$ cat config.mk
export PLATFORM = asap7
export DESIGN_NAME = comparador_serial_der_izq
export DESIGN_NICKNAME = d
export VERILOG_FILES = /design/src/rtl/comparador_serial_der_izq.sv
export SDC_FILE = /design/constraint.sdc
export NUM_CORES = 1
export LEC_CHECK = 0
export BUFFER_PORTS_ARGS = -buffer_cell BUFx4_ASAP7_75t_R
export CORE_MARGIN = 1
export CORE_UTILIZATION = 30
export CORNER = TC
export DETAILED_ROUTE_END_ITERATION = 16
export HOLD_SLACK_MARGIN = 8.0
export PLACE_DENSITY_LB_ADDON = 0.08
export SETUP_SLACK_MARGIN = 10.0
export SYNTH_ARGS = -nofsm -noshare
export SYNTH_HDL_FRONTEND = slang
export SYNTH_SLANG_ARGS = --single-unit
$ cat constraint.sdc
# times in ps, capacitances in fF
create_clock -name clk -period 260 [get_ports clk]
set_input_delay 65 -clock clk [delete_from_list [all_inputs] [get_ports clk]]
set_output_delay 65 -clock clk [all_outputs]
set_load 10 [all_outputs]
$ cat src/rtl/comparador_serial_der_izq.sv
// Serial magnitude comparator, LSB first: Z = (A<B) or (A<=B) chosen by modo, plus an equality flag.
// Latency: done pulses exactly N cycles after start is accepted; start in the done cycle is accepted back-to-back.
// Backpressure: none; start is ignored while busy, and operands are captured only on accept.
module comparador_serial_der_izq #(
    parameter int N = 8
) (
    input  logic         clk,
    input  logic         rst_n,
    input  logic         start,
    input  logic [N-1:0] A,
    input  logic [N-1:0] B,
    input  logic         modo,
    output logic         busy,
    output logic         done,
    output logic         Z,
    output logic         igual
);

    localparam int CW = (N > 1) ? $clog2(N) : 1;
    localparam logic [CW-1:0] CNT_LAST = CW'(N - 1);

    typedef enum logic {IDLE, SHIFT} state_t;

    state_t        state;
    logic [N-1:0]  sa;
    logic [N-1:0]  sb;
    logic [CW-1:0] cnt;
    logic          p;
    logic          eq;

    logic a_bit;
    logic b_bit;
    logic p_nxt;
    logic eq_nxt;

    assign a_bit  = sa[0];
    assign b_bit  = sb[0];
    // p carries "A<B so far" upward; a higher differing bit overrides the lower ones.
    assign p_nxt  = (p & (~a_bit | b_bit)) | (~a_bit & b_bit);
    assign eq_nxt = eq & ~(a_bit ^ b_bit);

    always_ff @(posedge clk or negedge rst_n) begin
        if (!rst_n) begin
            state <= IDLE;
            busy  <= 1'b0;
            done  <= 1'b0;
            Z     <= 1'b0;
            igual <= 1'b0;
            cnt   <= '0;
            p     <= 1'b0;
            eq    <= 1'b0;
            sa    <= '0;
            sb    <= '0;
        end else begin
            case (state)
                IDLE: begin
                    done <= 1'b0;
                    if (start) begin
                        sa    <= A;
                        sb    <= B;
                        p     <= modo;
                        eq    <= 1'b1;
                        cnt   <= '0;
                        busy  <= 1'b1;
                        state <= SHIFT;
                    end
                end
                SHIFT: begin
                    sa  <= sa >> 1;
                    sb  <= sb >> 1;
                    p   <= p_nxt;
                    eq  <= eq_nxt;
                    if (cnt == CNT_LAST) begin
                        // Wrap here so cnt never exceeds N-1 for non-power-of-two N.
                        cnt   <= '0;
                        Z     <= p_nxt;
                        igual <= eq_nxt;
                        done  <= 1'b1;
                        busy  <= 1'b0;
                        state <= IDLE;
                    end else begin
                        cnt <= cnt + 1'b1;
                    end
                end
                default: begin
                    state <= IDLE;
                    busy  <= 1'b0;
                    done  <= 1'b0;
                end
            endcase
        end
    end

endmodule

==> flow_metrics.tcl, run 1 <==
set metrics [dict create \
    run_status "finished, final reports clean" \
    post_synthesis_sequential_element_count 26 \
    critical_path.max_stage_delay_ps 73 \
    dp_cells 219 \
    reg2regPathDepth 3 \
    synth_xor_xnor_area_share 0.008449 \
    layout-area-overhead-vs-synth_pct 28.80 \
    worst_ep_arrival_time_ps 174 \
    power.internal_uw 340.8 \
    cap_viol_max_count 0 \
    numClockSinks 26 \
    dieWidth_um 9.954 \
    wl_um 352 \
    hold_viol 0 \
    dr.first_iter.drc_count 45 \
    route.detailed.drc 0 \
    fillerInstances 308 \
    maxSlewViolCount 0 \
    start_kind "register" \
    routed_wire_length_per_instance_um 1.578 \
    grt_setup_unrepaired "false" \
    post_synth_and_or_nand_nor_area_fraction 0.1398 \
    cellPowerDensity_nw_per_um2 22410 \
    largest_net_degree_at_the_start_of_global_routing 27 \
    tns_ps 0 \
    routed_via_density 5.655 \
    grt_first_pass_wirelength_um 579 \
    design_power_total_uw 548.0 \
    yosysWarningCount 1 \
    multiInputGateArea_um2 8.165 \
    dpl_cell_area_um2 24.06 \
    synth_comb_area_leader "compound AO/OA/AOI/OAI gates" \
    path_cells "INVx1 > BUFx4" \
    via_count 1261 \
    proportion_of_layout_cells_with_a_drive_suffix_above_1 0.3879 \
    worst-slew-pin-transition_ps 74.52 \
    total_leakage_power_nw 15.52 \
    cts-root-to-sink-buffers 2 \
    ant_cells 0 \
    globalRouteTotalUtil 0.04610 \
    power_switching_share 0.3781 \
    clkLatencyLatePin_ps 52 \
    grt_pass1_vias 1255 \
    fmaxAchievable_mhz 4189 \
    top_level_ports 24 \
    number_of_setup_violations_in_the_final_report 0 \
    power.switching_uw 207.2 \
    cts_tree "built" \
    placement_row_count 29 \
    critPathBufInv 2 \
    dr_pass1_iterations 4 \
    crit_required_ps 195 \
    cts-buffers-inserted 3 \
    die-height_um 9.954 \
    htreeDepth 1 \
    postRouteAntennaNets 0 \
    synth_cells 115 \
    post_cts_gate_resize_count 0 \
    layout.area.seq_um2 9.856 \
    seq_area_frac_synth 0.5192 \
    synth_fa_ha_area_frac 0 \
    number_of_cells_on_the_critical_path 2 \
    critPathCaptureType "primary output" \
    count_of_cell_types_in_the_netlist 23 \
    grt_remaining_overflow 0 \
    timing.critical_path.max_delay_family "flip-flops" \
    syn_area_um2 18.98 \
    worst_setup_hold_path_clk_slew_ps 44 \
    hold_buffers 0 \
    criticalPathCategory "reg -> out" \
    post-dp-hpwl_um 246.7 \
    relSlewSlack 0.7671 \
    layoutNonFillerInstCount 223 \
    critPathMaxFanout 2 \
    layout.cell_area.non_filler_um2 24.45 \
    power_frac_comb 0.435 \
    core_area_um2 61.73 \
    clk_root_buffer_cell "BUFx2_ASAP7_75t_R" \
    sequentialPowerShare 0.453 \
    initial_util 0.3075 \
    final_period_minus_worst_setup_slack_ps 238.7 \
    slowest_stage "DFFASRHQNx1_ASAP7_75t_R" \
    worst_hold_slack_ps 16.32 \
    layout_worst_path_cycle_share 0.9181 \
    power_frac_clock 0.112 \
    placement.io_buffers 23 \
    syn-mean-instance-area_um2 0.1651 \
    hold_path.class "in -> async" \
    most_used_cells_in_the_layout_excluding_fill_and_tap_cells "DFFASRHQNx1_ASAP7_75t_R (26), TIEHIx1_ASAP7_75t_R (26), BUFx4_ASAP7_75t_R (23)" \
    nNetsFinal 186 \
    worst_clock_skew_ps 5.059 \
    complex_gate_fraction_of_the_synthesized_area 0.2819 \
    gp_congestion 0.4899 \
    die_area_um2 99.08 \
    post-cts-setup-buffer-count 0 \
    vdd_ir_drop_max_v 0.003505 \
]
registers in the layout, indices dropped and copies added (netlist names):
name / flops
busy: 1
eq: 1
done: 1
sb: 8
sa: 8
p: 1
state: 1
igual: 1
cnt: 3
Z: 1
layout make-up:
class / count / area share
flip-flops and latches: 26 / 0.4031
multi-input cells: 75 / 0.3339
repair buffers: 27 / 0.1175
well taps: 58 / 0.06917
tie cells: 26 / 0.04651
clock buffers: 4 / 0.01610
inverters: 7 / 0.01371
power groups by stage:
stage	clock (mW)	combinational (mW)	sequential (mW)
finish	0.0612	0.239	0.248
global route	0.0664	0.251	0.253
CTS	0.0640	0.241	0.249
detailed placement	0	0.241	0.254
global placement	0	0.238	0.252
floorplan	0	0.197	0.245
cell families (layout without fill, tap and decap cells):
logic type	Yosys count	after routing
flip-flops	26	26
XOR/XNOR	1	1
AND/OR/NAND/NOR	30	30
AO/OA/AOI/OAI	44	44
other	1	26
buffers and inverters	13	38
per-layer routing:
metal	vias to the layer above	part of all wire	routed length, um	global-route usage
M1	473	-	-	-
M2	719	0.43	153	0.1075
M3	54	0.44	155	0.08402
M4	15	0.065	23	0.01406
M5	0	0.054	19	0.02071
M6	0	0	0	0
M7	-	0	0	0
final timing paths:
kind                             from    end  slack, ps
worst max-delay path             done   done         21
worst min register to register  sb[6]  sb[5]         48
worst max register to register  state  igual         48
worst min-delay path            rst_n  igual         16
max in group asynchronous       rst_n  state        221
min in group clk                 B[7]  sb[7]         45
Yosys cell counts:
| library cell | instances | area (um^2) |
|---|---|---|
| AO22x2_ASAP7_75t_R | 1 | 0.1458 |
| OR4x2_ASAP7_75t_R | 1 | 0.1166 |
| BUFx4f_ASAP7_75t_R | 1 | 0.1166 |
| OAI21x1_ASAP7_75t_R | 1 | 0.1166 |
| AO31x2_ASAP7_75t_R | 1 | 0.2333 |
| INVx1_ASAP7_75t_R | 5 | 0.2187 |
| OA21x2_ASAP7_75t_R | 5 | 0.5103 |
| TIEHIx1_ASAP7_75t_R | 1 | 0.04374 |
| OA31x2_ASAP7_75t_R | 2 | 0.4374 |
| OR2x2_ASAP7_75t_R | 1 | 0.08748 |
| AND2x2_ASAP7_75t_R | 2 | 0.1750 |
| INVx2_ASAP7_75t_R | 2 | 0.1166 |
| OR3x1_ASAP7_75t_R | 2 | 0.1750 |
| DFFASRHQNx1_ASAP7_75t_R | 26 | 9.856 |
| XOR2x2_ASAP7_75t_R | 1 | 0.1604 |
| BUFx6f_ASAP7_75t_R | 1 | 0.1458 |
| BUFx3_ASAP7_75t_R | 2 | 0.1750 |
| NAND2x1_ASAP7_75t_R | 22 | 1.925 |
| BUFx2_ASAP7_75t_R | 2 | 0.1458 |
| NOR2x1_ASAP7_75t_R | 2 | 0.1750 |
| AO21x1_ASAP7_75t_R | 2 | 0.1750 |
| OA211x2_ASAP7_75t_R | 17 | 1.983 |
| AOI21x1_ASAP7_75t_R | 15 | 1.750 |
metrics by stage:
step,util,setup slack [ps]
final,0.3961,21.30
after global routing,0.3961,13.89
after CTS,0.3961,19.35
after detailed placement,0.3897,37.32
after global placement,0.3897,38.83
after floorplan,-,71.17
No activity file was read; power rests on OpenSTA's default activity.
==> run 2: changes to the inputs <==
--- a/config.mk
+++ b/config.mk
@@ -5,6 +5,7 @@
 export SDC_FILE = /design/constraint.sdc
 export NUM_CORES = 1
 export LEC_CHECK = 0
+export ABC_AREA = 1
 export BUFFER_PORTS_ARGS = -buffer_cell BUFx4_ASAP7_75t_R
 export CORE_MARGIN = 1
 export CORE_UTILIZATION = 30
@@ -12,6 +13,7 @@
 export DETAILED_ROUTE_END_ITERATION = 16
 export HOLD_SLACK_MARGIN = 8.0
 export PLACE_DENSITY_LB_ADDON = 0.08
+export REMOVE_ABC_BUFFERS = 1
 export SETUP_SLACK_MARGIN = 10.0
 export SYNTH_ARGS = -nofsm -noshare
 export SYNTH_HDL_FRONTEND = slang
==> run 2 against run 1 <==
  * Clock skew increased by 0.29 ps
  * Non-clock buffer count unchanged
  * Via count fell by 3.3%
  * Flip-flop and latch count did not move
  * Design area is 1.4% higher
==> flow_metrics.tcl, run 2 <==
set metrics [dict create \
    run_status "finished, final reports clean" \
    fillerInstances 327 \
    route.detailed.drc 0 \
    route.m3.wl_um 158 \
    cellPowerDensity_nw_per_um2 21750 \
    syn_area_um2 20.27 \
    most_used_cells_in_the_layout_excluding_fill_and_tap_cells "DFFASRHQNx1_ASAP7_75t_R (26), TIEHIx1_ASAP7_75t_R (26), BUFx4_ASAP7_75t_R (23)" \
    yosysTopAreaCellShare 0.4863 \
    grt_first_pass_wirelength_um 578 \
    crit_required_ps 195 \
    dieWidth_um 10.22 \
    top_level_ports 24 \
    worstSetupStartpoint "Z" \
    die_area_um2 104.4 \
    design_power_total_uw 539.2 \
    multiInputGateArea_um2 7.975 \
    initial_util 0.3068 \
    maxSlewViolCount 0 \
    dr_pass1_iterations 2 \
    cts-buffers-inserted 3 \
    groute.layer.m2.usage 0.1018 \
    cts-root-to-sink-buffers 2 \
    postRouteAntennaNets 0 \
    yosys-top-cells-count "DFFASRHQNx1_ASAP7_75t_R (26), INVx1_ASAP7_75t_R (19), OAI21x1_ASAP7_75t_R (15), AOI22x1_ASAP7_75t_R (12), NAND2x1_ASAP7_75t_R (11)" \
    dr.first_iter.drc_count 27 \
    synth-main-ff-cell "DFFASRHQNx1_ASAP7_75t_R" \
    htreeDepth 1 \
    largest_net_degree_at_the_start_of_global_routing 27 \
    worst-slew-pin-transition_ps 66.41 \
    layoutNonFillerInstCount 231 \
    core_area_um2 66.05 \
    grt_pass1_vias 1263 \
    worst_setup_hold_path_clk_slew_ps 48 \
    vdd_ir_drop_max_v 0.003322 \
    tns_ps 0 \
    detail_route.wirelength.m2_um 139 \
    placement_row_count 30 \
    routed_via_density 5.277 \
    worst_ep_arrival_time_ps 174 \
    numClockSinks 26 \
    final_core_util 0.3753 \
    r2r_start "state" \
    cap_viol_max_count 0 \
    layout.area.seq_um2 9.856 \
    critPathMaxFanout 2 \
    synth_area_leaders "DFFASRHQNx1_ASAP7_75t_R (49%), AOI22x1_ASAP7_75t_R (8.6%), OAI21x1_ASAP7_75t_R (8.6%)" \
    grt_setup_unrepaired "false" \
    count_of_cell_types_in_the_netlist 24 \
    seq_area_frac_synth 0.4863 \
    grt_remaining_overflow 0 \
    gp_congestion 0.5244 \
    hold_viol 0 \
    fmaxAchievable_mhz 4178 \
    number_of_setup_violations_in_the_final_report 0 \
    layout-area-overhead-vs-synth_pct 22.30 \
    routed_wire_length_per_instance_um 1.463 \
    nNetsFinal 192 \
    cts_tree "built" \
    wl_m4_um 26 \
    synth_async_sr_flop_share 1.000 \
    placement.io_buffers 23 \
    relSlewSlack 0.7925 \
    globalRouteTotalUtil 0.04488 \
    die-height_um 10.22 \
    dp_cells 224 \
    final_period_minus_worst_setup_slack_ps 239.3 \
    clkLatencyLatePin_ps 53 \
    hold_path.class "in -> async" \
    grt_util_m3 0.08503 \
    wl_um 338 \
    groute.layer.m4.usage 0.01603 \
    ant_cells 0 \
    start_kind "register" \
    path_cells "INVx1 > BUFx4" \
    post_synthesis_sequential_element_count 26 \
    criticalPathCategory "reg -> out" \
    post-dp-hpwl_um 245.1 \
    synthDominantAreaCellType "DFFASRHQNx1_ASAP7_75t_R" \
    critPathBufInv 2 \
    critical_path.max_stage_delay_ps 65 \
    total_leakage_power_nw 15.71 \
    globalRoute.busiestLayer "M2" \
    critPathCaptureType "primary output" \
    proportion_of_layout_cells_with_a_drive_suffix_above_1 0.2690 \
    timing.critical_path.max_delay_family "flip-flops" \
    via_count 1219 \
    yosysWarningCount 1 \
    layout_worst_path_cycle_share 0.9205 \
    worst_clock_skew_ps 5.352 \
    slowest_stage "DFFASRHQNx1_ASAP7_75t_R" \
    synth_cells 121 \
    layout_top_registers "sa (8), sb (8), cnt (3)" \
    syn-mean-instance-area_um2 0.1675 \
    clk_root_buffer_cell "BUFx2_ASAP7_75t_R" \
    top_count_cell_post_synth "DFFASRHQNx1_ASAP7_75t_R" \
]
==> run 2: kinds of logic (layout without fill, tap and decap cells) <==
| kind of cell | after synthesis | count (layout) | share of synthesized area |
|---|---|---|---|
| other | 1 | 26 | 0.002158 |
| XOR/XNOR | 1 | 1 | 0.007914 |
| AO/OA/AOI/OAI | 37 | 37 | 0.2295 |
| flip-flops | 26 | 26 | 0.4863 |
| buffers and inverters | 27 | 52 | 0.1180 |
| AND/OR/NAND/NOR | 29 | 29 | 0.1561 |
==> run 2: worst paths after layout <==
path	cells after the start	slack (ps)	endpoint
min	1	14	sb[0]
min in group clk	3	28	sa[4]
max reg2reg	5	44	sb[5]
max	2	21	Z
max in group asynchronous	1	223	sb[5]
min reg2reg	1	53	sa[2]
==> run 2: layout make-up <==
| cell class | instances | area share |
|---|---|---|
| sequential | 26 | 0.3976 |
| clock buffer | 3 | 0.008824 |
| multi-input combinational | 67 | 0.3218 |
| clock inverter | 1 | 0.002941 |
| inverter | 21 | 0.04353 |
| timing repair buffer | 27 | 0.1088 |
| tie | 26 | 0.04588 |
| tap | 60 | 0.07059 |
==> run 2: layer usage <==
layer,share of wire,vias to the layer above
M1,-,464
M2,0.41,683
M3,0.47,57
M4,0.077,15
M5,0.038,0
M6,0,0
M7,0,-
==> run 2: stage by stage <==
step	cell area [um^2]	worst slack [ps]	hold slack, ps
final	24.79	20.67	14.22
after global routing	24.79	13.57	10.52
after CTS	24.70	14.83	13.42
after detailed placement	24.23	7.556	56.39
after global placement	24.23	13.07	56.04
after floorplan	20.05	22.43	43.84
==> run 2: what timing repair did <==
action                     in CTS  in global routing
setup buffers                   2                  1
setup endpoints to repair       2                  1
gates resized for setup         0                  0
pin swaps                       0                  0
hold buffers                    0                  0
==> run 2: power by group <==
part	internal, mW	switching (mW)	total [mW]
clock	0.0137	0.0384	0.0521
combinational	0.111	0.166	0.277
sequential	0.177	0.0334	0.210
total	0.301	0.238	0.539
==> run 3: changes to the inputs <==
--- a/config.mk
+++ b/config.mk
@@ -10,6 +10,7 @@
 export CORE_MARGIN = 1
 export CORE_UTILIZATION = 30
 export CORNER = TC
+export CTS_BUF_LIST = BUFx8_ASAP7_75t_R
 export DETAILED_ROUTE_END_ITERATION = 16
 export HOLD_SLACK_MARGIN = 8.0
 export PLACE_DENSITY_LB_ADDON = 0.08
==> constraint.sdc (replaced) <==
# times in ps, capacitances in fF
create_clock -name clk -period 270 [get_ports clk]
set_input_delay 67.5 -clock clk [delete_from_list [all_inputs] [get_ports clk]]
set_output_delay 67.5 -clock clk [all_outputs]
set_load 10 [all_outputs]
==> run 3 against run 2 <==
  * Via count decreased by 4.3%
  * Flip-flop and latch count unchanged
  * Sequential power hardly changed
  * Count of clock-buffer cells in the layout unchanged
  * Register-to-register slack lost 5 ps
  * Critical path type is now reg -> reg
  * Largest cell class unchanged
  * Largest power group unchanged
  * Highest routed layer unchanged
==> flow_metrics.tcl, run 3 (synthesis results as in run 2) <==
set metrics [dict create \
    crit_required_ps 299 \
    dr.first_iter.drc_count 19 \
    grt_first_pass_wirelength_um 586 \
    post-dp-hpwl_um 246.9 \
    number_of_cells_on_the_critical_path 5 \
    run_status "finished, final reports clean" \
    routed_wire_length_per_instance_um 1.487 \
    hold_viol 0 \
    nNetsFinal 190 \
    top_level_ports 24 \
    worst-slew-pin-transition_ps 88.59 \
    layout.area.seq_um2 9.856 \
    layout_worst_path_cycle_share 0.8581 \
    cellPowerDensity_nw_per_um2 21690 \
    worstSetupStartpoint "state" \
    detail_route.wirelength.m2_um 145 \
    post-route-worst-setup-slack_ps 38.31 \
    clkLatencyLatePin_ps 46 \
    layout_top_registers "sa (8), sb (8), cnt (3)" \
    route.detailed.drc 0 \
    reg2regPathDepth 5 \
    htreeDepth 1 \
    die-height_um 10.22 \
    start_kind "register" \
    core_area_um2 66.05 \
    wl_um 339 \
    layout-area-overhead-vs-synth_pct 22.88 \
    worst_hold_slack_ps 28.48 \
    route.m3.wl_um 151 \
    final_core_util 0.3770 \
    layout.cell_area.non_filler_um2 24.90 \
    maxSlewViolCount 0 \
    number_of_setup_violations_in_the_final_report 0 \
    clk_root_buffer_cell "BUFx8_ASAP7_75t_R" \
    dr_pass1_iterations 2 \
    multiInputGateArea_um2 7.975 \
    fillerInstances 344 \
    path_cells "INVx8 > NOR2x2 > INVx5 > NOR2x1 > AO21x1" \
    proportion_of_layout_cells_with_a_drive_suffix_above_1 0.2560 \
    total_leakage_power_nw 16.00 \
    r2r_setup_slack_ps 38 \
    dp_cells 225 \
    cts-root-to-sink-buffers 2 \
    via_count 1166 \
    critical_path.max_stage_delay_ps 94 \
    gp_congestion 0.5235 \
    placement.io_buffers 23 \
    design_power_total_uw 540.2 \
    postRouteAntennaNets 0 \
    cts_tree "built" \
    cts-buffers-inserted 3 \
    timing.critical_path.max_delay_family "flip-flops" \
    numClockSinks 26 \
    dpl_cell_area_um2 24.38 \
    grt_remaining_overflow 0 \
    cap_viol_max_count 0 \
    slowest_stage "DFFASRHQNx1_ASAP7_75t_R" \
    dieWidth_um 10.22 \
    criticalPathCategory "reg -> reg" \
    final_period_minus_worst_setup_slack_ps 231.7 \
    largest_net_degree_at_the_start_of_global_routing 27 \
    ant_cells 0 \
    hold_path.class "in -> async" \
    hold_buffers 0 \
    fmaxAchievable_mhz 4316 \
    globalRouteTotalUtil 0.04564 \
    tns_ps 0 \
    worst_ep_arrival_time_ps 261 \
    worst_clock_skew_ps 2.013 \
    wl_m4_um 28 \
    die_area_um2 104.4 \
    critPathMaxFanout 11 \
    vdd_ir_drop_max_v 0.003845 \
    critPathBufInv 2 \
    initial_util 0.3068 \
    grt_setup_unrepaired "false" \
    r2r_start "state" \
    place_worst_setup_slack_ps 38.72 \
    critPathCaptureType "register" \
    grt_pass1_vias 1189 \
    worst_setup_hold_path_clk_slew_ps 18 \
    most_used_cells_in_the_layout_excluding_fill_and_tap_cells "DFFASRHQNx1_ASAP7_75t_R (26), TIEHIx1_ASAP7_75t_R (26), BUFx4_ASAP7_75t_R (23)" \
    post-cts-setup-buffer-count 0 \
    routed_via_density 5.114 \
    post_cts_gate_resize_count 0 \
    rr_endpoint "cnt[0]" \
    relSlewSlack 0.7231 \
    layoutNonFillerInstCount 228 \
    placement_row_count 30 \
    critical_path.endpoint "cnt[0]" \
]
run 3: cell count changes in the layout (fill, tap and decap cells not counted), sizes merged:
cell / delta
INV: -1
BUF: -2
run 3: power breakdown:
group	total, mW	internal [mW]	switching (mW)
logic	0.256	0.104	0.152
clock network	0.0737	0.0382	0.0355
registers	0.210	0.172	0.0384
total	0.540	0.314	0.226
run 3: layer usage:
layer  track usage  up-vias  share of wire
M1               -      459              -
M2          0.1087      649           0.43
M3         0.08071       44           0.45
M4         0.01963       14          0.083
M5         0.01626        0          0.038
M6               0        0              0
M7               0        -              0
run 3: area by class of cell:
class | instances | area share
Inverter | 21 | 0.04333
Tie cell | 26 | 0.04567
Sequential cell | 26 | 0.3958
Tap cell | 60 | 0.07026
Timing Repair Buffer | 25 | 0.1036
Clock buffer | 3 | 0.02108
Multi-Input combinational cell | 67 | 0.3203
run 3: worst min path at each step:
stage	startpoint	to	slack, ps	depth (start not counted)
3_3_place_gp	sa[2]	sa[2]	56	1
4_1_cts	rst_n	sa[0]	30	1
5_1_grt	rst_n	sa[0]	30	1
6_report	rst_n	sa[0]	28	1
3_5_place_dp	sb[3]	sb[3]	57	1
2_1_floorplan	rst_n	Z	46	0
run 3: worst register-to-register path: stages, from the launching register on:
cell,delay (ps)
DFFASRHQNx1_ASAP7_75t_R,94
INVx8_ASAP7_75t_R,26
NOR2x2_ASAP7_75t_R,36
INVx5_ASAP7_75t_R,26
NOR2x1_ASAP7_75t_R,14
AO21x1_ASAP7_75t_R,17
